The PDK used here is ASAP7 with modified .lib files: the timing, capacitance and power values were changed, while the .lef, .gds and wire RC files are unchanged. All results below are for the modified .lib, and differ from what the original PDK gives.

--- src/rtl/uart_cmd_decoder_pkg.sv ---
// Shared constants for the UART command decoder: opcodes, rejection codes,
// FSM state encoding, default sync nibble and the word checksum helper.
package uart_cmd_pkg;

    localparam logic [3:0] SYNC_NIB_DEF = 4'hA;

    localparam logic [3:0] OP_SET_DUTY = 4'd1;
    localparam logic [3:0] OP_SET_DIR  = 4'd2;
    localparam logic [3:0] OP_ENABLE   = 4'd3;
    localparam logic [3:0] OP_STOP     = 4'd4;

    localparam logic [2:0] ERR_NONE   = 3'd0;
    localparam logic [2:0] ERR_PARITY = 3'd1;
    localparam logic [2:0] ERR_SYNC   = 3'd2;
    localparam logic [2:0] ERR_CSUM   = 3'd3;
    localparam logic [2:0] ERR_OPCODE = 3'd4;
    localparam logic [2:0] ERR_DIR    = 3'd5;

    typedef enum logic [1:0] {
        ST_IDLE  = 2'd0,
        ST_CHECK = 2'd1,
        ST_EXEC  = 2'd2,
        ST_CLEAR = 2'd3
    } state_t;

    // Checksum carried in bits [7:0]: XOR of the three upper bytes.
    function automatic logic [7:0] word_csum(input logic [31:0] w);
        return w[31:24] ^ w[23:16] ^ w[15:8];
    endfunction

endpackage

--- src/rtl/uart_cmd_decoder_watchdog.sv ---
// Command-stream watchdog: saturating idle counter, expiry compare against
// WDT_CYCLES-1 while the bridge is enabled, and a sticky trip flag.
module cmd_watchdog #(
    parameter int unsigned WDT_CYCLES = 50000000
) (
    input  logic clk,
    input  logic rst,
    input  logic kick,
    input  logic en,
    input  logic clr_trip,
    output logic expire_c,
    output logic wdt_trip
);

    localparam int unsigned CNT_W = (WDT_CYCLES > 2) ? $clog2(WDT_CYCLES) : 1;
    localparam logic [CNT_W-1:0] CNT_MAX = CNT_W'(WDT_CYCLES - 1);

    logic [CNT_W-1:0] cnt_q, cnt_d;
    logic             trip_q, trip_d;

    // A kick in the same cycle as expiry wins: counter clears, no trip.
    always_comb begin
        cnt_d    = cnt_q;
        trip_d   = trip_q;
        expire_c = 1'b0;
        if (kick) begin
            cnt_d = '0;
        end else if (cnt_q != CNT_MAX) begin
            cnt_d = cnt_q + CNT_W'(1);
        end
        expire_c = !kick && en && !trip_q && (cnt_q == CNT_MAX);
        if (expire_c) begin
            trip_d = 1'b1;
        end else if (clr_trip) begin
            trip_d = 1'b0;
        end
    end

    always_ff @(posedge clk or posedge rst) begin
        if (rst) begin
            cnt_q  <= '0;
            trip_q <= 1'b0;
        end else begin
            cnt_q  <= cnt_d;
            trip_q <= trip_d;
        end
    end

    assign wdt_trip = trip_q;

endmodule

--- src/rtl/uart_cmd_decoder.sv ---
// Decodes 32-bit UART words into motor control registers (duty, dir, enable)
// with framing/checksum checks and a watchdog. CMD_STATS_EN adds counters.
module uart_cmd_decoder
    import uart_cmd_pkg::*;
#(
    parameter int unsigned DUTY_W     = 10,
    parameter int unsigned MAX_DUTY   = 1000,
    parameter int unsigned WDT_CYCLES = 50000000,
    parameter logic [3:0]  SYNC_NIB   = SYNC_NIB_DEF
) (
    input  logic              CLK,
    input  logic              RST,
    input  logic [31:0]       Data_Rx,
    input  logic              Data_Ready,
    input  logic              Parity_ERR,
    output logic              CLR_Rx,
    output logic [DUTY_W-1:0] duty,
    output logic              dir,
    output logic              motor_en,
    output logic              cmd_ack,
    output logic              cmd_err,
    output logic [2:0]        err_code,
    output logic              wdt_trip,
    output logic [7:0]        valid_cnt,
    output logic [7:0]        err_cnt
);

    localparam logic [DUTY_W-1:0] MAX_DUTY_V = DUTY_W'(MAX_DUTY);

    state_t            state_q, state_d;
    logic              armed_q, armed_d;
    logic [31:0]       word_q, word_d;
    logic              par_q, par_d;
    logic [2:0]        chk_q, chk_d;
    logic [DUTY_W-1:0] duty_q, duty_d;
    logic              dir_q, dir_d;
    logic              en_q, en_d;
    logic              ack_q, ack_d;
    logic              err_q, err_d;
    logic [2:0]        err_code_q, err_code_d;
    logic              clr_q, clr_d;

    logic [3:0]        opcode_c;
    logic [DUTY_W-1:0] duty_req_c, duty_clamp_c;
    logic              kick_c, clr_trip_c, expire_c;

    assign opcode_c     = word_q[27:24];
    assign duty_req_c   = word_q[8 +: DUTY_W];
    assign duty_clamp_c = (duty_req_c > MAX_DUTY_V) ? MAX_DUTY_V : duty_req_c;
    assign kick_c       = (state_q == ST_EXEC) && (chk_q == ERR_NONE);
    assign clr_trip_c   = kick_c && (opcode_c == OP_ENABLE) && word_q[8];

    cmd_watchdog #(
        .WDT_CYCLES (WDT_CYCLES)
    ) u_wdt (
        .clk      (CLK),
        .rst      (RST),
        .kick     (kick_c),
        .en       (en_q),
        .clr_trip (clr_trip_c),
        .expire_c (expire_c),
        .wdt_trip (wdt_trip)
    );

    // Next-state and register updates; armed re-arms only once Data_Ready drops.
    always_comb begin
        state_d    = state_q;
        armed_d    = armed_q | ~Data_Ready;
        word_d     = word_q;
        par_d      = par_q;
        chk_d      = chk_q;
        duty_d     = duty_q;
        dir_d      = dir_q;
        en_d       = en_q;
        ack_d      = 1'b0;
        err_d      = 1'b0;
        err_code_d = err_code_q;
        clr_d      = 1'b0;

        case (state_q)
            ST_IDLE: begin
                if (Data_Ready && armed_q) begin
                    word_d  = Data_Rx;
                    par_d   = Parity_ERR;
                    armed_d = 1'b0;
                    state_d = ST_CHECK;
                end
            end
            ST_CHECK: begin
                if (par_q) begin
                    chk_d = ERR_PARITY;
                end else if (word_q[31:28] != SYNC_NIB) begin
                    chk_d = ERR_SYNC;
                end else if (word_q[7:0] != word_csum(word_q)) begin
                    chk_d = ERR_CSUM;
                end else if ((opcode_c == 4'd0) || (opcode_c > OP_STOP)) begin
                    chk_d = ERR_OPCODE;
                end else if ((opcode_c == OP_SET_DIR) && (word_q[8] != dir_q)
                             && (duty_q != '0)) begin
                    chk_d = ERR_DIR;
                end else begin
                    chk_d = ERR_NONE;
                end
                state_d = ST_EXEC;
            end
            ST_EXEC: begin
                if (chk_q == ERR_NONE) begin
                    ack_d = 1'b1;
                    case (opcode_c)
                        OP_SET_DUTY: duty_d = wdt_trip ? '0 : duty_clamp_c;
                        OP_SET_DIR:  dir_d  = word_q[8];
                        OP_ENABLE:   en_d   = word_q[8];
                        OP_STOP: begin
                            duty_d = '0;
                            en_d   = 1'b0;
                        end
                        default: ;
                    endcase
                end else begin
                    err_d      = 1'b1;
                    err_code_d = chk_q;
                end
                state_d = ST_CLEAR;
            end
            ST_CLEAR: begin
                clr_d   = 1'b1;
                state_d = ST_IDLE;
            end
            default: state_d = ST_IDLE;
        endcase

        if (expire_c) begin
            duty_d = '0;
            en_d   = 1'b0;
        end
    end

    always_ff @(posedge CLK or posedge RST) begin
        if (RST) begin
            state_q    <= ST_IDLE;
            armed_q    <= 1'b1;
            word_q     <= '0;
            par_q      <= 1'b0;
            chk_q      <= ERR_NONE;
            duty_q     <= '0;
            dir_q      <= 1'b0;
            en_q       <= 1'b0;
            ack_q      <= 1'b0;
            err_q      <= 1'b0;
            err_code_q <= ERR_NONE;
            clr_q      <= 1'b0;
        end else begin
            state_q    <= state_d;
            armed_q    <= armed_d;
            word_q     <= word_d;
            par_q      <= par_d;
            chk_q      <= chk_d;
            duty_q     <= duty_d;
            dir_q      <= dir_d;
            en_q       <= en_d;
            ack_q      <= ack_d;
            err_q      <= err_d;
            err_code_q <= err_code_d;
            clr_q      <= clr_d;
        end
    end

    assign CLR_Rx   = clr_q;
    assign duty     = duty_q;
    assign dir      = dir_q;
    assign motor_en = en_q;
    assign cmd_ack  = ack_q;
    assign cmd_err  = err_q;
    assign err_code = err_code_q;

`ifdef CMD_STATS_EN
    logic [7:0] valid_cnt_q, valid_cnt_d;
    logic [7:0] err_cnt_q, err_cnt_d;

    // Saturating counters, updated together with the ack/err pulses.
    always_comb begin
        valid_cnt_d = valid_cnt_q;
        err_cnt_d   = err_cnt_q;
        if (ack_d && (valid_cnt_q != 8'hFF)) begin
            valid_cnt_d = valid_cnt_q + 8'd1;
        end
        if (err_d && (err_cnt_q != 8'hFF)) begin
            err_cnt_d = err_cnt_q + 8'd1;
        end
    end

    always_ff @(posedge CLK or posedge RST) begin
        if (RST) begin
            valid_cnt_q <= '0;
            err_cnt_q   <= '0;
        end else begin
            valid_cnt_q <= valid_cnt_d;
            err_cnt_q   <= err_cnt_d;
        end
    end

    assign valid_cnt = valid_cnt_q;
    assign err_cnt   = err_cnt_q;
`else
    assign valid_cnt = '0;
    assign err_cnt   = '0;
`endif

endmodule

--- config.mk ---
export PLATFORM = asap7
export DESIGN_NAME = uart_cmd_decoder
export DESIGN_NICKNAME = d
export VERILOG_FILES = /design/src/rtl/uart_cmd_decoder_pkg.sv /design/src/rtl/uart_cmd_decoder_watchdog.sv /design/src/rtl/uart_cmd_decoder.sv
export SDC_FILE = /design/constraint.sdc
export NUM_CORES = 1
export LEC_CHECK = 0
export ABC_AREA = 1
export BUFFER_PORTS_ARGS = -buffer_cell BUFx2_ASAP7_75t_R
export CAP_MARGIN = 30
export CORE_ASPECT_RATIO = 1.5
export CORE_UTILIZATION = 51
export CORNER = TC
export DETAILED_ROUTE_END_ITERATION = 10
export GPL_TIMING_DRIVEN = 0
export PLACE_DENSITY = 0.76
export SLEW_MARGIN = 0
export SYNTH_ARGS = -nofsm -noshare
export SYNTH_HDL_FRONTEND = slang
export SYNTH_SLANG_ARGS = --single-unit
export TC_NLDM_LIB_FILES = /design/modified/asap7sc7p5t_AO_RVT_TT_nldm_211120.lib /design/modified/asap7sc7p5t_INVBUF_RVT_TT_nldm_220122.lib /design/modified/asap7sc7p5t_OA_RVT_TT_nldm_211120.lib /design/modified/asap7sc7p5t_SIMPLE_RVT_TT_nldm_211120.lib /design/modified/asap7sc7p5t_SEQ_RVT_TT_nldm_220123.lib
--- constraint.sdc ---
# times in ps, capacitances in fF
create_clock -name CLK -period 570 [get_ports CLK]
set_input_delay 171 -clock CLK [delete_from_list [all_inputs] [get_ports CLK]]
set_output_delay 171 -clock CLK [all_outputs]
set_load 0.5 [all_outputs]
--- asap7_excerpts/config.mk ---
# Some lines of asap7/config.mk
# The design's config.mk overrides what is set with ?=.
export DONT_USE_CELLS          = *x1p*_ASAP7* *xp*_ASAP7*
export DONT_USE_CELLS          += SDF* ICG*
export PLACE_DENSITY ?= 0.60
export MIN_ROUTING_LAYER       ?= M2
export MIN_CLK_ROUTING_LAYER   ?= M4
export MAX_ROUTING_LAYER       ?= M7
--- asap7_excerpts/tech.lef ---
# Some lines of asap7/lef/asap7_tech_1x_201209.lef
LAYER M1
  TYPE ROUTING ;
  DIRECTION VERTICAL ;
  PITCH 0.036 ;
  WIDTH 0.018 ;
END M1
LAYER M2
  TYPE ROUTING ;
  DIRECTION HORIZONTAL ;
  WIDTH 0.018 ;
  PITCH 0.045 0.036 ;
END M2
LAYER M3
  TYPE ROUTING ;
  DIRECTION VERTICAL ;
  PITCH 0.036 ;
  WIDTH 0.018 ;
END M3
LAYER M4
  TYPE ROUTING ;
  DIRECTION HORIZONTAL ;
  PITCH 0.048 ;
  WIDTH 0.024 ;
END M4
LAYER M5
  TYPE ROUTING ;
  DIRECTION VERTICAL ;
  PITCH 0.048 ;
  WIDTH 0.024 ;
END M5
LAYER M6
  TYPE ROUTING ;
  DIRECTION HORIZONTAL ;
  PITCH 0.064 ;
  WIDTH 0.032 ;
END M6
LAYER M7
  TYPE ROUTING ;
  DIRECTION VERTICAL ;
  PITCH 0.064 ;
  WIDTH 0.032 ;
  TYPE ROUTING ;
  DIRECTION VERTICAL ;
END M7
# Some lines of asap7/lef/asap7sc7p5t_28_R_1x_220121a.lef
SITE asap7sc7p5t
  CLASS CORE ;
  SIZE 0.054 BY 0.270 ;
END asap7sc7p5t
--- asap7_excerpts/setRC.tcl ---
# Some lines of asap7/setRC.tcl
# kohm/um and fF/um, for estimates until the routed wires are extracted.
set_layer_rc -layer M2 -resistance 4.62311E-02 -capacitance 1.84542E-01
set_layer_rc -layer M3 -resistance 3.63251E-02 -capacitance 1.53955E-01
set_layer_rc -layer M4 -resistance 2.03083E-02 -capacitance 1.89434E-01
set_layer_rc -layer M5 -resistance 1.93005E-02 -capacitance 1.71593E-01
set_layer_rc -layer M6 -resistance 1.18619E-02 -capacitance 1.76146E-01
set_layer_rc -layer M7 -resistance 1.25311E-02 -capacitance 1.47030E-01
set_wire_rc -signal -resistance 3.23151E-02 -capacitance 1.73323E-01
set_wire_rc -clock -resistance 5.13971E-02 -capacitance 1.44549E-01
--- asap7_excerpts/modified/cells.lib ---
/* modified .lib (not the original values) */
/* An excerpt, not the whole library; the values are the modified ones that the flow read. Cells:
   for some kinds of gate, the type with the most total area after synthesis of the first run. It
   also covers part of the worst setup path after layout of the first run. Some of that path's arcs
   have their delay table, with only the index points near the path's slews and loads. Where several
   tables fit an arc's edges, the slowest sets its delay; tables that set no delay on this path are
   left out. Further tables are examples, with their first few index points only. All files have the
   units and conditions of the first. Other cells, attributes and tables are omitted. */
/* /design/modified/asap7sc7p5t_AO_RVT_TT_nldm_211120.lib (modified) */
library (asap7sc7p5t_AO_RVT_TT_nldm_211120) {
  delay_model : table_lookup;
  capacitive_load_unit (1,ff);
  leakage_power_unit : "1pW";
  time_unit : "1ps";
  voltage_unit : "1V";
  nom_voltage : 0.7;
  lu_table_template (delay_template_7x7_x1) {
    variable_1 : input_net_transition;
    variable_2 : total_output_net_capacitance;
  }
  power_lut_template (power_template_7x7_x1) {
    variable_1 : input_transition_time;
    variable_2 : total_output_net_capacitance;
  }
  cell (AO21x1_ASAP7_75t_R) {
    area : 0.08748;
    leakage_power () {
      value : 48.5332;
    }
    pin (Y) {
      direction : output;
      function : "(A1 * A2) + (B)";
      internal_power () {
        related_pin : "B";
        when : "(!A1 * !A2)";
        rise_power (power_template_7x7_x1) {
          index_1 ("5, 10, 20");
          index_2 ("0.72, 1.44, 2.88");
          values ( \
            "0.14049, 0.146125, 0.150739", \
            "0.134708, 0.140024, 0.144807", \
            "0.129042, 0.133523, 0.139559" \
          );
        }
      }
    }
    pin (A1) {
      direction : input;
      capacitance : 0.611627;
    }
    pin (A2) {
      direction : input;
      capacitance : 0.627022;
    }
    pin (B) {
      direction : input;
      capacitance : 0.627811;
    }
  }
  cell (AO31x2_ASAP7_75t_R) {
    area : 0.23328;
    pin (Y) {
      direction : output;
      function : "(A1 * A2 * A3) + (B)";
      timing () {
        related_pin : "A2";
        timing_sense : positive_unate;
        timing_type : combinational;
        cell_fall (delay_template_7x7_x1) {
          index_1 ("10, 20, 40, 80");
          index_2 ("1.44, 2.88, 5.76, 11.52");
          values ( \
            "18.3008, 21.0201, 25.6826, 34.2923", \
            "20.5671, 23.2729, 27.9424, 36.5608", \
            "24.2998, 27.0951, 31.8617, 40.5262", \
            "29.5847, 32.5067, 37.3983, 46.1802" \
          );
        }
      }
    }
    pin (A1) {
      direction : input;
      capacitance : 1.21832;
    }
    pin (A2) {
      direction : input;
      capacitance : 1.13403;
    }
    pin (A3) {
      direction : input;
      capacitance : 1.12272;
    }
    pin (B) {
      direction : input;
      capacitance : 1.00295;
    }
  }
}
/* /design/modified/asap7sc7p5t_INVBUF_RVT_TT_nldm_220122.lib (modified) */
library (asap7sc7p5t_INVBUF_RVT_TT_nldm_211120) {
  lu_table_template (delay_template_7x7_x1) {
    variable_1 : input_net_transition;
    variable_2 : total_output_net_capacitance;
  }
  cell (BUFx2_ASAP7_75t_R) {
    area : 0.0729;
    leakage_power () {
      value : 54.5704;
    }
    pin (Y) {
      direction : output;
      function : "A";
    }
    pin (A) {
      direction : input;
      capacitance : 0.646478;
    }
  }
  cell (BUFx3_ASAP7_75t_R) {
    area : 0.08748;
    pin (Y) {
      direction : output;
      function : "A";
      timing () {
        related_pin : "A";
        timing_sense : positive_unate;
        timing_type : combinational;
        cell_fall (delay_template_7x7_x1) {
          index_1 ("20, 40, 80");
          index_2 ("5.76, 11.52, 23.04");
          values ( \
            "29.9309, 36.8894, 50.4631", \
            "36.8272, 43.9934, 57.4391", \
            "46.4306, 53.842, 67.4196" \
          );
        }
      }
    }
    pin (A) {
      direction : input;
      capacitance : 0.761804;
    }
  }
  cell (INVx1_ASAP7_75t_R) {
    area : 0.04374;
    leakage_power () {
      value : 24.5562;
    }
    pin (Y) {
      direction : output;
      function : "!A";
      timing () {
        related_pin : "A";
        timing_sense : negative_unate;
        timing_type : combinational;
        cell_fall (delay_template_7x7_x1) {
          index_1 ("5, 10, 20, 40, 80");
          index_2 ("1.44, 2.88, 5.76, 11.52");
          values ( \
            "8.2283, 12.8165, 21.9752, 40.3197", \
            "9.95641, 14.5401, 23.6662, 41.9058", \
            "13.1068, 18.0337, 27.1431, 45.471", \
            "17.4661, 24.0915, 34.348, 52.5819", \
            "23.2435, 32.5327, 46.1996, 66.6755" \
          );
        }
      }
    }
    pin (A) {
      direction : input;
      capacitance : 0.595131;
    }
  }
}
/* /design/modified/asap7sc7p5t_OA_RVT_TT_nldm_211120.lib (modified) */
library (asap7sc7p5t_OA_RVT_TT_nldm_211120) {
  lu_table_template (delay_template_7x7_x1) {
    variable_1 : input_net_transition;
    variable_2 : total_output_net_capacitance;
  }
  cell (OAI21x1_ASAP7_75t_R) {
    area : 0.11664;
    leakage_power () {
      value : 64.4391;
    }
    pin (Y) {
      direction : output;
      function : "(!A1 * !A2) + (!B)";
      timing () {
        related_pin : "B";
        timing_sense : negative_unate;
        timing_type : combinational;
        when : "(!A1 * A2)";
        cell_rise (delay_template_7x7_x1) {
          index_1 ("10, 20");
          index_2 ("0.72, 1.44");
          values ( \
            "7.60253, 9.22537", \
            "10.0604, 12.2765" \
          );
        }
      }
    }
    pin (A1) {
      direction : input;
      capacitance : 1.30151;
    }
    pin (A2) {
      direction : input;
      capacitance : 1.11442;
    }
    pin (B) {
      direction : input;
      capacitance : 1.46331;
    }
  }
}
/* /design/modified/asap7sc7p5t_SIMPLE_RVT_TT_nldm_211120.lib (modified) */
library (asap7sc7p5t_SIMPLE_RVT_TT_nldm_211120) {
  lu_table_template (delay_template_7x7_x1) {
    variable_1 : input_net_transition;
    variable_2 : total_output_net_capacitance;
  }
  power_lut_template (power_template_7x7_x1) {
    variable_1 : input_transition_time;
    variable_2 : total_output_net_capacitance;
  }
  cell (AND2x4_ASAP7_75t_R) {
    area : 0.1458;
    pin (Y) {
      direction : output;
      function : "(A * B)";
      timing () {
        related_pin : "A";
        timing_sense : positive_unate;
        timing_type : combinational;
        cell_fall (delay_template_7x7_x1) {
          index_1 ("40, 80, 160");
          index_2 ("5.76, 11.52, 23.04");
          values ( \
            "52.5142, 60.6465, 75.4558", \
            "67.4799, 75.9141, 90.963", \
            "88.7346, 97.6769, 112.917" \
          );
        }
      }
    }
    pin (A) {
      direction : input;
      capacitance : 1.41149;
    }
    pin (B) {
      direction : input;
      capacitance : 1.36126;
    }
  }
  cell (AND3x1_ASAP7_75t_R) {
    area : 0.08748;
    leakage_power () {
      value : 53.4028;
    }
    pin (Y) {
      direction : output;
      function : "(A * B * C)";
    }
    pin (A) {
      direction : input;
      capacitance : 0.813862;
    }
    pin (B) {
      direction : input;
      capacitance : 0.763161;
    }
    pin (C) {
      direction : input;
      capacitance : 0.76216;
    }
  }
  cell (NAND2x1_ASAP7_75t_R) {
    area : 0.08748;
    leakage_power () {
      value : 62.0401;
    }
    pin (Y) {
      direction : output;
      function : "(!A) + (!B)";
    }
    pin (A) {
      direction : input;
      capacitance : 1.13871;
    }
    pin (B) {
      direction : input;
      capacitance : 1.13888;
    }
  }
  cell (NAND2x2_ASAP7_75t_R) {
    area : 0.1458;
    pin (Y) {
      direction : output;
      function : "(!A) + (!B)";
      timing () {
        related_pin : "B";
        timing_sense : negative_unate;
        timing_type : combinational;
        cell_rise (delay_template_7x7_x1) {
          index_1 ("10, 20, 40, 80");
          index_2 ("2.88, 5.76, 11.52, 23.04");
          values ( \
            "20.5524, 29.6025, 47.4622, 82.712", \
            "26.0557, 35.1142, 52.8961, 88.3641", \
            "34.8755, 46.3264, 64.6982, 99.8451", \
            "47.5826, 63.0006, 86.2443, 123.01" \
          );
        }
      }
    }
    pin (A) {
      direction : input;
      capacitance : 2.21036;
    }
    pin (B) {
      direction : input;
      capacitance : 2.34545;
    }
  }
  cell (NOR2x1_ASAP7_75t_R) {
    area : 0.08748;
    leakage_power () {
      value : 49.2377;
    }
    pin (Y) {
      direction : output;
      function : "(!A * !B)";
      internal_power () {
        related_pin : "B";
        rise_power (power_template_7x7_x1) {
          index_1 ("5, 10");
          index_2 ("0.72, 1.44");
          values ( \
            "0.269136, 0.27441", \
            "0.260603, 0.268719" \
          );
        }
      }
    }
    pin (A) {
      direction : input;
      capacitance : 1.1816;
    }
    pin (B) {
      direction : input;
      capacitance : 1.20027;
    }
  }
  cell (NOR2x2_ASAP7_75t_R) {
    area : 0.1458;
    pin (Y) {
      direction : output;
      function : "(!A * !B)";
      timing () {
        related_pin : "A";
        timing_sense : negative_unate;
        timing_type : combinational;
        cell_fall (delay_template_7x7_x1) {
          index_1 ("20, 40, 80");
          index_2 ("1.44, 2.88");
          values ( \
            "21.1949, 25.6246", \
            "28.1627, 34.1801", \
            "37.883, 45.6504" \
          );
        }
      }
    }
    pin (A) {
      direction : input;
      capacitance : 2.27833;
    }
    pin (B) {
      direction : input;
      capacitance : 2.41998;
    }
  }
  cell (OR3x1_ASAP7_75t_R) {
    area : 0.08748;
    leakage_power () {
      value : 60.2598;
    }
    pin (Y) {
      direction : output;
      function : "(A) + (B) + (C)";
      timing () {
        related_pin : "A";
        timing_sense : positive_unate;
        timing_type : combinational;
        cell_rise (delay_template_7x7_x1) {
          index_1 ("5, 10");
          index_2 ("0.72, 1.44, 2.88");
          values ( \
            "19.4249, 23.8929, 32.3838", \
            "21.8714, 26.331, 34.8353" \
          );
        }
      }
    }
    pin (A) {
      direction : input;
      capacitance : 0.609254;
    }
    pin (B) {
      direction : input;
      capacitance : 0.569654;
    }
    pin (C) {
      direction : input;
      capacitance : 0.569948;
    }
  }
  cell (TIEHIx1_ASAP7_75t_R) {
    area : 0.04374;
    leakage_power () {
      value : 0.377038;
    }
    pin (H) {
      direction : output;
      function : "1";
    }
  }
  cell (XOR2x2_ASAP7_75t_R) {
    area : 0.16038;
    leakage_power () {
      value : 129.219;
    }
    pin (Y) {
      direction : output;
      function : "(A * !B) + (!A * B)";
      timing () {
        related_pin : "A";
        timing_sense : positive_unate;
        timing_type : combinational;
        when : "!B";
        cell_rise (delay_template_7x7_x1) {
          index_1 ("5, 10, 20");
          index_2 ("1.44, 2.88, 5.76");
          values ( \
            "22.3974, 26.1959, 32.7059", \
            "23.5703, 27.3662, 33.8761", \
            "25.7451, 29.5233, 36.0105" \
          );
        }
      }
    }
    pin (A) {
      direction : input;
      capacitance : 1.27996;
    }
    pin (B) {
      direction : input;
      capacitance : 1.35112;
    }
  }
}
/* /design/modified/asap7sc7p5t_SEQ_RVT_TT_nldm_220123.lib (modified) */
library (asap7sc7p5t_SEQ_RVT_TT_nldm_220123) {
  lu_table_template (delay_template_7x7) {
    variable_1 : input_net_transition;
    variable_2 : total_output_net_capacitance;
  }
  power_lut_template (passive_power_template_7x1) {
    variable_1 : input_transition_time;
  }
  cell (DFFASRHQNx1_ASAP7_75t_R) {
    area : 0.37908;
    leakage_power () {
      value : 199.103;
    }
    pin (QN) {
      direction : output;
      function : "IQN";
      timing () {
        related_pin : "CLK";
        timing_sense : non_unate;
        timing_type : rising_edge;
        cell_rise (delay_template_7x7) {
          index_1 ("20, 40");
          index_2 ("2.88, 5.76, 11.52");
          values ( \
            "89.0193, 106.93, 137.79", \
            "96.0984, 114.014, 144.844" \
          );
        }
      }
    }
    pin (CLK) {
      direction : input;
      capacitance : 0.634172;
      internal_power () {
        when : "(!D * !RESETN * !SETN * !QN)";
        rise_power (passive_power_template_7x1) {
          index_1 ("5, 10, 20");
          values ( \
            "0.520677, 0.515011, 0.505495" \
          );
        }
      }
    }
    pin (D) {
      direction : input;
      capacitance : 0.7695;
    }
    pin (RESETN) {
      direction : input;
      capacitance : 1.01351;
    }
    pin (SETN) {
      direction : input;
      capacitance : 1.47885;
    }
    ff (IQN,IQNN) {
      clear : "!SETN";
      clocked_on : "CLK";
      next_state : "!D";
      preset : "!RESETN";
    }
  }
}
# results with the modified .lib
After elaboration in Yosys (flattened, before gate mapping)
Index checks and enable logic that the tools add are counted.
{ "word_totals": {"reg_bits": 84, "input_bits": 36, "elab_cells": 90} }
{ "op_classes": {"n_addsub": 1, "n_lt_le_gt_ge": 2, "eq_ne": 13, "muxes": 28, "bitwise_logic": 5, "n_reduce_logical": 27} }
{ "op_table": {"columns": ["op", "count"], "rows": [
  ["$mux W26", 2],
  ["$mux W10", 5],
  ["$add A26 B1 Y26 const B", 1],
  ["$eq A26 B26 Y1 const B", 1],
  ["$ne A26 B26 Y1 const B", 1],
  ["$pmux W10 S2", 1],
  ["$xor A8 B8 Y8", 2],
  ["$mux W3", 5],
  ["$mux W1", 12],
  ["$gt A10 B10 Y1 const B", 1],
  ["$reduce_bool A10 Y1", 1],
  ["$logic_and A1 B1 Y1", 9],
  ["$reduce_and A3 Y1", 3],
  ["$eq A4 B2 Y1 const B", 2],
  ["$ne A8 B8 Y1", 1],
  ["$pmux W2 S4", 1],
  ["$reduce_bool A2 Y1", 4],
  ["$reduce_bool A3 Y1", 2],
  ["$eq A2 B2 Y1 const B", 2],
  ["$eq A4 B1 Y1 const B", 1],
  ["$eq A4 B3 Y1 const B", 1],
  ["$gt A4 B3 Y1 const B", 1],
  ["$logic_not A4 Y1", 1],
  ["$ne A4 B4 Y1 const B", 1],
  ["12 further kinds", 15]
]} }

Logic depth before layout (Yosys ltp)
Gate-level depths: netlist of the first run.
{ "depth": {"ltp_word": 8, "depth_mapped": 12, "mapped_depth_nobuf": 11} }

By module
A second synthesis of the first run with hierarchy kept.
{ "unflattened": {"cells_unflattened": 561, "hier_area_um2": 76.939} }
{ "by_module_without_submodules": {"columns": ["mod", "n_inst", "cells_each", "area_each_um2"], "rows": [
  ["uart_cmd_decoder", 1, 348, 48.231],
  ["cmd_watchdog", 1, 213, 28.708]
]} }

Worst setup path after synthesis of the first run
Ideal clock, no wire load.
{ "synth_path": {"path_type": "input to register", "start": "input Data_Ready", "end": "register word_q[12]", "arrival_ps": 404.0, "required_ps": 559.0, "slack_ps": 155.0, "cell_stages": 7, "path_buffers": 2, "path_cell_list": "INVx1 > NOR2x1 > AND3x1 > BUFx2 > BUFx2 > NOR2x1 > AO21x1"} }
{ "synth_via": {"elab_chain_len": 2} }
{ "synth_lines": {"columns": ["element", "line", "text"], "rows": [
  ["start, declared", "uart_cmd_decoder.sv:14", "input logic Data_Ready,"],
  ["$logic_and A1 B1 Y1", "uart_cmd_decoder.sv:82", "if (Data_Ready && armed_q) begin"],
  ["$reduce_and A2 Y1 (no source line)", null, null],
  ["end signal, assigned", "uart_cmd_decoder.sv:155", "word_q <= word_d;"],
  ["end, declared", "uart_cmd_decoder.sv:32", "logic [31:0] word_q, word_d;"]
]} }
No other way between the ends.
A chain may end at the register's enable or synchronous reset.

Worst setup path in the final report of the first run
{ "layout_path": {"start": "register u_wdt.cnt_q[0]", "end": "register duty_q[5] (netlist: duty[5])"} }
{ "layout_via": {"elab_chain_len": 4, "word_cells_on_any_way": 7, "cone_classes": "eq/ne: 1; mux: 1; reduce/logical: 5"} }
{ "layout_lines": {"columns": ["element", "line", "text"], "rows": [
  ["start, declared", "uart_cmd_decoder_watchdog.sv:18", "logic [CNT_W-1:0] cnt_q, cnt_d;"],
  ["start signal, assigned", "uart_cmd_decoder_watchdog.sv:44", "cnt_q <= cnt_d;"],
  ["$eq A26 B26 Y1 *", "uart_cmd_decoder_watchdog.sv:31", "expire_c = !kick && en && !trip_q && (cnt_q == CNT_MAX);"],
  ["$logic_and A1 B1 Y1 *", "uart_cmd_decoder_watchdog.sv:31", null],
  ["$reduce_bool A3 Y1 (no source line) / $reduce_bool A2 Y1 (equally long branches)", null, null],
  ["$reduce_and A3 Y1 (no source line)", null, null],
  ["end signal, assigned", "uart_cmd_decoder.sv:158", "duty_q <= duty_d;"],
  ["end, declared", "uart_cmd_decoder.sv:35", "logic [DUTY_W-1:0] duty_q, duty_d;"]
]} }
Every way passes the cells marked *; elsewhere a longest branch is shown, timed or not.

Cells and area after synthesis of the first run, for the excerpt's cell types
{ "synth_cells_by_type": {"columns": ["lib_cell", "count", "area_um2"], "rows": [
  ["DFFASRHQNx1", 84, 31.843],
  ["NOR2x1", 66, 5.774],
  ["AO21x1", 52, 4.549],
  ["INVx1", 87, 3.805],
  ["XOR2x2", 23, 3.689],
  ["NAND2x1", 33, 2.887],
  ["AND3x1", 25, 2.187],
  ["BUFx2", 28, 2.041],
  ["OAI21x1", 17, 1.983],
  ["AO31x2", 3, 0.700],
  ["NOR2x2", 4, 0.583],
  ["OR3x1", 5, 0.437],
  ["AND2x4", 2, 0.292],
  ["NAND2x2", 2, 0.292],
  ["BUFx3", 1, 0.087],
  ["TIEHIx1", 1, 0.044],
  ["other types (19)", 91, 11.358],
  ["all cells", 524, 72.550]
]} }

Cell delays on the worst setup path of the routed design of the first run
Loads are pin plus wire capacitance. Wire resistance can move a delay away from a plain table lookup.
{ "layout_launch": {"path_type": "register to register", "launch_clk_at_ps": 72.2} }
{ "layout_arcs": {"columns": ["lib_cell", "pins", "edge_in_out", "wire_delay_in_ps", "input_slew_ps", "output_load_fF", "cell_delay_ps"], "rows": [
  ["DFFASRHQNx1", "CLK to QN", "rise to rise", 0.0, 33.4, 4.99, 106.5],
  ["NOR2x2", "A to Y", "rise to fall", 0.9, 75.4, 2.83, 44.0],
  ["AND2x4", "A to Y", "fall to fall", 0.2, 44.7, 7.54, 56.1],
  ["NAND2x2", "B to Y", "fall to rise", 1.3, 29.5, 7.90, 46.9],
  ["INVx1", "A to Y", "rise to fall", 0.6, 68.6, 3.21, 31.5],
  ["BUFx3", "A to Y", "fall to fall", 0.1, 36.8, 8.39, 38.3],
  ["AO31x2", "A2 to Y", "fall to fall", 1.4, 27.4, 5.00, 27.8],
  ["BUFx4f", "A to Y", "fall to fall", 0.4, 20.3, 12.02, 33.1],
  ["AOI21x1", "A2 to Y", "fall to rise", 1.9, 28.7, 0.84, 14.4],
  ["INVx1", "A to Y", "rise to fall", 0.1, 19.9, 1.56, 13.4],
  ["OAI21x1", "B to Y", "fall to rise", 0.1, 15.0, 1.11, 9.8]
]} }
{ "layout_capture": {"arrival_ps": 501.4, "required_ps": 618.7, "slack_ps": 117.2} }

# results with the modified .lib
==> run_results.csv, run 1 <==
group,metric,value,unit
run_status,outcome,"complete, no violations",
global_routing,grt_max_degree,37,
synthesis,synth_comb_area_leader,"simple AND/OR/NAND/NOR gates",
clocking,clock_path_buffers,2,
worst_setup_path,crit_slowest_cell,"DFFASRHQNx1",
timing,rsz0062_at_grt,"no",
synthesis,synth_compound_area_share,19.4,%
worst_setup_path,required,619,ps
worst_setup_path,path_cells,"NOR2x2 > AND2x4 > NAND2x2 > INVx1 > BUFx3 > AO31x2 > BUFx4f > AOI21x1 > INVx1 > OAI21x1",
timing,period_share,79.4,%
floorplanning,design.core.area,138,um^2
global_routing,grt_util_m2,14.9,%
floorplanning,dieArea,195,um^2
worst_setup_path,startpoint,"u_wdt.cnt_q[0]$_DFFE_PP0P_",
placed_design,numPlacedInstances,784,
synthesis,syn_area,72.6,um^2
synthesis,yosys.area_share.adder,0,%
finish,area.growth.synth_to_final,18.9,%
min_path,min_path_cells,1,
floorplanning,rows,53,
global_routing,grt_pass1_vias,4742,
clocking,clock_latency,74,ps
timing,skew,6.85,ps
worst_setup_path,crit_path_end_kind,"register",
route,wl_per_cell,1.61,um
power_and_ir_drop,vdd_ir_drop_max,3.82,mV
synthesis,avgSynthCellArea,0.138,um^2
global_routing,grt_pass1_wl,2150,um
min_path,worst_hold_startpoint,"u_wdt.cnt_q[25]$_DFFE_PP0P_",
timing,final.setup.tns,0,ps
worst_setup_path,slowest_delay,106,ps
route,wl,1290,um
timing,finalSetupViolCount,0,
synthesis,seq_area_frac_synth,43.9,%
finish,drive_gt1_share,25.1,%
finish,final_net_count,725,
floorplanning,ios,71,
clocking,htree_levels,3,
worst_setup_path,cp.arrival,501,ps
floorplanning,initial_core_util,52.5,%
clocking,cts.sinks,84,
synthesis,synthCells,524,
route,drt_iter0_markers,107,
timing,report.final.slew_viol_count,0,
route,via_per_inst,5.95,
clocking,cts_tree,"done",
floorplanning,die_h,16.6,um
timing,fmax,2210,MHz
route,dr.pass1.iters,2,
clocking,hold_buffers,0,
global_routing,grt_use_m3,20.4,%
placed_design,place.detailed.hpwl,1050,um
clocking,path_clk_slew,33,ps
synthesis,synthDistinctLibCells,35,
synthesis,synth-simple-area-share,20.6,%
synthesis,synth_seq_cells,84,
clocking,ctsResizeCount,0,
global_routing,gr-total-overflow,0,
floorplanning,die_w,11.7,um
timing,slew_headroom,64.9,%
power_and_ir_drop,p_total,1.24,mW
timing,hold_violations,0,
clocking,numCtsBuffers,9,
placed_design,place.gp.congestion,0.541,
worst_setup_path,critPathLaunchType,"register",
worst_setup_path,crit_top_cell,"INVx1",
synthesis,synthArstFlopShare,100,%
route,drc,0,
power_and_ir_drop,power_density,14300,nW/um^2
synthesis,synth-xor-area-share,7.07,%
route,num_vias,4757,
power_and_ir_drop,power_leakage,30.0,nW
worst_setup_path,cp_max_fo,10,
placed_design,io_buffers,54,
timing,tightestPinTransition,112,ps
synthesis,synthFlopType,"DFFASRHQNx1",
timing,fin_crit,453,ps
clocking,post-cts-setup-buffers,0,
worst_setup_path,crit_type,"reg2reg",
min_path,hold_class,"reg2reg",
synthesis,yosysWarnings,1,
worst_setup_path,worst_r2r_path_depth,10,
global_routing,grt_busiest_layer,"M3",
run,drv_cap,0,
worst_setup_path,r2r-start,"u_wdt.cnt_q[0]$_DFFE_PP0P_",
clocking,root_buffer,"BUFx4",
finish,antenna_cells,0,
finish,stdcell_count,800,
route,ant_nets,0,
global_routing,grt.total_usage,8.43,%
global_routing,grt_util_m4,2.62,%
## power by group
| part | leakage, nW | internal [mW] | switching [mW] |
|---|---|---|---|
| registers | 9.29 | 0.453 | 0.0695 |
| logic | 19.9 | 0.345 | 0.225 |
| clock network | 0.787 | 0.0692 | 0.0752 |
| total | 30.0 | 0.867 | 0.370 |
## synth_stat cells (2+ instances only)
cell type,count,area [um^2]
AND2x4,2,0.292
AOI211x1,6,1.05
AO21x1,52,4.55
DFFASRHQNx1,84,31.8
NOR2x1,66,5.77
OR3x1,5,0.437
NAND2x1,33,2.89
XNOR2x2,9,1.44
INVx2,3,0.175
INVx1,87,3.81
OAI21x1,17,1.98
OA21x2,9,0.919
NOR2x2,4,0.583
AO32x1,6,0.700
AO31x2,3,0.700
AND3x1,25,2.19
OR4x1,3,0.306
OR2x2,2,0.175
AND2x2,5,0.437
NAND2x2,2,0.292
AO211x2,4,0.933
BUFx2,28,2.04
AND4x1,8,0.816
AOI21x1,28,3.27
XOR2x2,23,3.69
## stage by stage
stage / hold WS, ps / utilization (%) / cell area, um^2 / setup slack (ps)
6_report: 70.9 / 62.4 / 86.3 / 117
5_1_grt: 73.1 / 62.4 / 86.3 / 106
4_1_cts: 70.9 / 62.4 / 86.3 / 123
3_5_place_dp: 73.4 / 61.2 / 84.7 / 108
3_3_place_gp: 71.0 / 60.6 / 83.9 / 109
2_1_floorplan: 68.9 / - / 76.9 / 155
## cell usage in the layout (no fill, tap or decap), types with 4 or more instances in the layout
master        n
DFFASRHQNx1  84
INVx1        86
XOR2x2       23
NAND2x1      33
AOI211x1      6
XNOR2x2       9
AND2x2        5
OAI21x1      17
AO32x1        6
AOI21x1      28
AO21x1       52
AO211x2       4
AND4x1        8
TIEHIx1      84
BUFx2        83
OR3x1         5
NOR2x1       66
AND3x1       25
TIELOx1      16
OA21x2        9
NOR2x2        4
BUFx4         9
## worst paths after layout
path | to | slack (ps)
max reg2reg | duty[5]$_DFFE_PP0P_ | 117
min reg2reg | u_wdt.cnt_q[25]$_DFFE_PP0P_ | 71
max | duty[5]$_DFFE_PP0P_ | 117
min in group asynchronous | u_wdt.cnt_q[2]$_DFFE_PP0P_ | 101
min | u_wdt.cnt_q[25]$_DFFE_PP0P_ | 71
max in group asynchronous | armed_q$_DFF_PP1_ | 369
## area by class of cell
cell class              instances  area (um^2)
clock buffers                  12         1.22
well taps                     106         3.09
repair buffers                 56         4.69
clock inverters                 4        0.379
fillers                       730         52.1
plain buffers                  31         2.39
multi-input cells             316         34.2
inverters                      91         4.08
flip-flops and latches         84         31.8
tie cells                     100         4.37
## sequential cells by signal, indices dropped and copies added (netlist names)
name / cells
word_q: 32
u_wdt.cnt_q: 26
duty: 10
chk_q: 3
err_code: 3
state_q: 2
CLR_Rx: 1
armed_q: 1
cmd_ack: 1
cmd_err: 1
dir: 1
motor_en: 1
par_q: 1
u_wdt.wdt_trip: 1
## per-layer routing
| metal | vias up | wire [um] |
|---|---|---|
| M1 | 1886 | - |
| M2 | 2611 | 388 |
| M3 | 208 | 768 |
| M4 | 52 | 85 |
| M5 | 0 | 46 |
| M6 | 0 | 0 |
| M7 | - | 0 |
## critical path: cells and delay by family (launching register included)
kind / cells / cell delay (ps)
buffers and inverters: 4 / 116
AND/OR/NAND/NOR: 3 / 147
AO/OA/AOI/OAI: 3 / 52
flip-flops: 1 / 106
## cell families after synthesis
group	after synthesis
AO/OA/AOI/OAI	125
XOR/XNOR	32
buffers and inverters	122
flip-flops	84
other	2
AND/OR/NAND/NOR	159
Note: power is estimated with default switching activity, not from simulation.
==> inputs of run 2 (changes only) <==
Settings changed: PLACE_DENSITY 0.76 to 0.73.
Clock period 570 ps to 440 ps, I/O delays scaled along.
# results with the modified .lib
==> run 2 against run 1 <==
  * Sequential cell count is the same
  * Via count is essentially flat
  * Die area is the same
  * Cell count grew 1.0%
  * Routed wire length is essentially flat
  * Combinational power grew 33%
  * Total power grew 31%
  * Critical path type unchanged
  * Critical endpoint is now duty[6]$_DFFE_PP0P_
  * Largest cell class unchanged
==> run_results.csv, run 2 (same netlist as run 1, synthesis figures left out) <==
group,metric,value,unit
worst_setup_path,crit_type,"reg2reg",
timing,report.final.slew_viol_count,0,
floorplanning,rows,53,
finish,antenna_cells,0,
finish,final_common_cell,"INVx1",
timing,period_share,98.6,%
timing,hold_violations,0,
global_routing,gr-total-overflow,0,
clocking,root_buffer,"BUFx4",
route,ant_nets,0,
power_and_ir_drop,p_int,1.13,mW
run,drv_cap,0,
route,via_per_inst,5.88,
worst_setup_path,required,490,ps
global_routing,grt.total_usage,8.39,%
clocking,clock_latency,76,ps
route,wl,1290,um
power_and_ir_drop,p_total,1.62,mW
floorplanning,die_h,16.6,um
placed_design,place.gp.congestion,0.538,
clocking,path_clk_slew,36,ps
clocking,cts.sinks,84,
floorplanning,dieArea,195,um^2
worst_setup_path,crit_path_end_kind,"register",
timing,timing.hold.ws,59.3,ps
route,num_vias,4755,
worst_setup_path,critPathLaunchType,"register",
power_and_ir_drop,power_density,18500,nW/um^2
timing,finalWorstSetupSlack,6.22,ps
worst_setup_path,cp.arrival,484,ps
route,dr.pass1.iters,3,
global_routing,grt_pass1_wl,2130,um
placed_design,io_buffers,54,
power_and_ir_drop,pwr-share-comb,46.6,%
timing,finalSetupViolCount,0,
worst_setup_path,cp_max_fo,10,
placed_design,place_ws,-1.21,ps
finish,final_net_count,733,
power_and_ir_drop,power_leakage,30.8,nW
power_and_ir_drop,power_frac_clock,11.8,%
route,drt_iter0_markers,100,
floorplanning,design.core.area,138,um^2
floorplanning,initial_core_util,52.5,%
finish,largest_register_ffs,32,
power_and_ir_drop,p_sw,0.491,mW
timing,fin_crit,434,ps
min_path,hold_class,"in2async",
finish,area.growth.synth_to_final,20.7,%
floorplanning,ios,71,
route,wl_per_cell,1.60,um
placed_design,place.detailed.hpwl,1040,um
clocking,clock_path_buffers,2,
power_and_ir_drop,vdd_ir_drop_max,4.85,mV
clocking,htree_levels,3,
timing,final.setup.tns,0,ps
finish,top_register,"word_q",
clocking,hold_buffers,0,
timing,slew_headroom,64.7,%
timing,fmax,2310,MHz
clocking,numCtsBuffers,9,
floorplanning,die_w,11.7,um
timing,tightestPinTransition,113,ps
finish,drive_gt1_share,26.2,%
global_routing,grt_pass1_vias,4678,
run_status,outcome,"complete, no violations",
clocking,cts_tree,"done",
route,drc,0,
power_and_ir_drop,switching_share,30.3,%
global_routing,grt_max_degree,35,
timing,skew,7.61,ps
finish,layout_common_cells,"INVx1 (86), DFFASRHQNx1 (84), TIEHIx1 (84), BUFx2 (82), NOR2x1 (65)",
power_and_ir_drop,seqPwrFrac,41.6,%
-- run 2: changes by cell type in the layout (fill, tap and decap cells not counted), sizes merged --
cell	delta
INV	+2
CKINVDC	+1
BUF	+5
-- run 2: path summary, 6_finish.rpt --
check | slack (ps) | from | to | depth (start not counted)
worst max register to register | 6 | u_wdt.cnt_q[1]$_DFFE_PP0P_ | duty[6]$_DFFE_PP0P_ | 10
worst max-delay path | 6 | u_wdt.cnt_q[1]$_DFFE_PP0P_ | duty[6]$_DFFE_PP0P_ | 10
worst min-delay path | 59 | RST | u_wdt.cnt_q[15]$_DFFE_PP0P_ | 2
min in group CLK | 61 | Data_Ready | armed_q$_DFF_PP1_ | 2
worst min register to register | 68 | u_wdt.cnt_q[25]$_DFFE_PP0P_ | u_wdt.cnt_q[25]$_DFFE_PP0P_ | 1
max in group asynchronous | 276 | RST | word_q[12]$_DFFE_PP0P_ | 3
-- run 2: what timing repair did --
action / in CTS / in global routing
pin swaps: 0 / 1
endpoints found under the hold margin: 0 / 0
gates resized for setup: 0 / 2
setup endpoints to repair: 7 / 15
setup buffers: 1 / 7
-- run 2: metal layers --
layer / wire (um) / global-route usage (%) / up-vias
M4: 97 / 2.53 / 61
M6: 0 / 0 / 0
M1: - / - / 1901
M5: 46 / 2.53 / 0
M7: 0 / 0 / -
M3: 768 / 20.0 / 241
M2: 378 / 15.2 / 2552
-- run 2: area by class of cell --
class | instances | area [um^2]
Tap cell | 106 | 3.09
Clock buffer | 9 | 0.919
Fill cell | 755 | 50.8
Sequential cell | 84 | 31.8
Inverter | 91 | 4.08
Buffer | 31 | 2.39
Tie cell | 100 | 4.37
Clock inverter | 7 | 0.962
Multi-Input combinational cell | 316 | 34.4
Timing Repair Buffer | 64 | 5.51
-- run 2: critical path, cell delays in order, from the launching register on --
cell	delay, ps
DFFASRHQNx1	102
NOR2x2	37
AND2x4	54
NAND2x2	43
INVx1	29
BUFx3	38
AO31x2	28
BUFx4f	33
AOI21x1	14
INVx1	13
OAI21x1	9
-- run 2: power by group through the flow --
stage	combinational (mW)	sequential, mW	clock [mW]
finish	0.756	0.674	0.191
global route	0.783	0.680	0.199
CTS	0.743	0.676	0.193
detailed placement	0.737	0.692	0
global placement	0.727	0.691	0
floorplan	0.653	0.681	0
-- run 2: stage by stage --
stage	cell area (um^2)	utilization, %	cells
floorplan	76.9	-	622
global placement	83.9	60.6	782
detailed placement	84.8	61.3	784
CTS	86.7	62.7	801
global route	87.5	63.3	808
finish	87.5	63.3	808
==> inputs of run 3 (changes only) <==
Settings changed: CTS_CLUSTER_SIZE set to 25, REMOVE_ABC_BUFFERS set to 1.
# results with the modified .lib
==> run 3 against run 2 <==
  * Core utilization fell by 0.81 points
  * Highest routed layer unchanged
  * Count of clock-buffer cells in the layout rose by 2
  * Critical path type unchanged
  * Clock power rose by 6%
  * Total power rose by 0.44%
==> run_results.csv, run 3 (same netlist as run 1, synthesis figures left out) <==
group,metric,value,unit
power_and_ir_drop,p_total,1.63,mW
floorplanning,die_w,11.7,um
power_and_ir_drop,vdd_ir_drop_max,5.00,mV
route,dr.pass1.iters,4,
worst_setup_path,crit_path_end_kind,"register",
clocking,clock_latency,76,ps
run,drv_cap,0,
worst_setup_path,slowest_delay,114,ps
worst_setup_path,crit_slowest_cell,"DFFASRHQNx1",
clocking,hold_buffers,0,
run_status,outcome,"complete, no violations",
power_and_ir_drop,switching_share,30.1,%
route,num_vias,4705,
route,wl_m2,392,um
finish,area.growth.synth_to_final,19.1,%
global_routing,grt.total_usage,8.12,%
global_routing,grt_pass1_wl,2090,um
floorplanning,die_h,16.6,um
worst_setup_path,critPathLaunchType,"register",
power_and_ir_drop,power_density,18800,nW/um^2
clocking,clock_path_buffers,2,
route,wl,1250,um
finish,fin_util,62.5,%
clocking,root_buffer,"BUFx4",
power_and_ir_drop,pwr-share-comb,45.9,%
global_routing,gr-total-overflow,0,
floorplanning,initial_core_util,52.5,%
global_routing,grt_pass1_vias,4702,
placed_design,placed_area,83.3,um^2
worst_setup_path,path_cells,"NAND2x1 > NOR2x1 > NAND3x1 > NOR2x1 > AO31x2 > INVx1 > AOI21x1 > AOI21x1",
clocking,numCtsBuffers,9,
finish,largest_register_ffs,32,
power_and_ir_drop,power_frac_clock,12.4,%
timing,period_share,97.9,%
power_and_ir_drop,power_leakage,30.3,nW
clocking,cts_tree,"done",
floorplanning,dieArea,195,um^2
timing,tightestPinTransition,140,ps
worst_setup_path,crit_type,"reg2reg",
route,wl_per_cell,1.58,um
finish,fin_area,86.4,um^2
timing,skew,7.18,ps
placed_design,place.detailed.hpwl,998,um
floorplanning,ios,71,
route,drc,0,
finish,top_register,"word_q",
min_path,hold_class,"in2reg",
worst_setup_path,required,492,ps
route,route.m4.wl,78,um
finish,drive_gt1_share,24.2,%
power_and_ir_drop,p_int,1.14,mW
worst_setup_path,cp_max_fo,13,
finish,final_net_count,713,
timing,hold_violations,0,
power_and_ir_drop,p_sw,0.490,mW
global_routing,grt_max_degree,33,
finish,layout_common_cells,"DFFASRHQNx1 (84), TIEHIx1 (84), INVx1 (84), NOR2x1 (65), BUFx2 (54)",
route,m3_length,725,um
timing,fin_crit,431,ps
clocking,htree_levels,3,
floorplanning,rows,53,
route,drt_iter0_markers,79,
timing,finalSetupViolCount,0,
timing,rsz0062_at_grt,"yes",
power_and_ir_drop,seqPwrFrac,41.7,%
finish,antenna_cells,0,
route,ant_nets,0,
placed_design,io_buffers,54,
route,via_per_inst,5.97,
timing,timing.hold.ws,62.6,ps
timing,report.final.slew_viol_count,0,
floorplanning,design.core.area,138,um^2
clocking,path_clk_slew,37,ps
timing,fmax,2320,MHz
clocking,cts.sinks,84,
placed_design,place.gp.congestion,0.549,
worst_setup_path,cp.arrival,482,ps
timing,slew_headroom,56.1,%
run 3: path summary, 6_finish.rpt:
check / from / endpoint / slack [ps] / depth (start not counted)
worst min-delay path: Data_Ready / armed_q$_DFF_PP1_ / 63 / 2
worst max-delay path: u_wdt.cnt_q[10]$_DFFE_PP0P_ / duty[0]$_DFFE_PP0P_ / 9 / 8
worst min register to register: u_wdt.cnt_q[25]$_DFFE_PP0P_ / u_wdt.cnt_q[25]$_DFFE_PP0P_ / 68 / 1
worst max register to register: u_wdt.cnt_q[10]$_DFFE_PP0P_ / duty[0]$_DFFE_PP0P_ / 9 / 8
min in group asynchronous: RST / u_wdt.cnt_q[15]$_DFFE_PP0P_ / 68 / 2
max in group asynchronous: RST / word_q[1]$_DFFE_PP0P_ / 259 / 3
run 3: repair_timing:
item,CTS,global route
gates resized for setup,3,1
setup endpoints to repair,25,17
hold endpoints to repair,0,0
cloned,0,0
pin swaps,1,1
setup buffers,5,6
run 3: final cells by class:
cell class | instances | area, um^2
repair buffers | 75 | 6.74
fillers | 738 | 51.9
clock buffers | 11 | 1.15
inverters | 91 | 4.11
tie cells | 100 | 4.37
multi-input cells | 316 | 34.3
clock inverters | 5 | 0.846
flip-flops and latches | 84 | 31.8
well taps | 106 | 3.09
run 3: per-layer routing:
metal / up-vias / track usage, % / share of wire (%)
M1: 1862 / - / -
M2: 2561 / 15.2 / 31
M3: 226 / 18.9 / 58
M4: 56 / 2.37 / 6.3
M5: 0 / 2.61 / 3.9
M6: 0 / 0 / 0
M7: - / 0 / 0
run 3: metrics by stage:
step	std cells	setup slack (ps)	TNS, ps
floorplan	591	-266	-8943
global placement	751	-357	-17617
detailed placement	761	-55.0	-849
CTS	782	2.63	0
global route	788	-0.997	-0.997
finish	788	9.28	0
run 3: power by group through the flow:
stage / clock (mW) / combinational (mW) / sequential, mW
2_1_floorplan: 0 / 0.635 / 0.688
3_3_place_gp: 0 / 0.710 / 0.697
3_5_place_dp: 0 / 0.725 / 0.698
4_1_cts: 0.204 / 0.736 / 0.681
5_1_grt: 0.211 / 0.773 / 0.685
6_report: 0.202 / 0.747 / 0.679
run 3: critical path, delay by kind of cell (launching register included):
family	cells	cell delay, ps
AND/OR/NAND/NOR	4	185
flip-flops	1	114
AO/OA/AOI/OAI	3	75
buffers and inverters	1	30
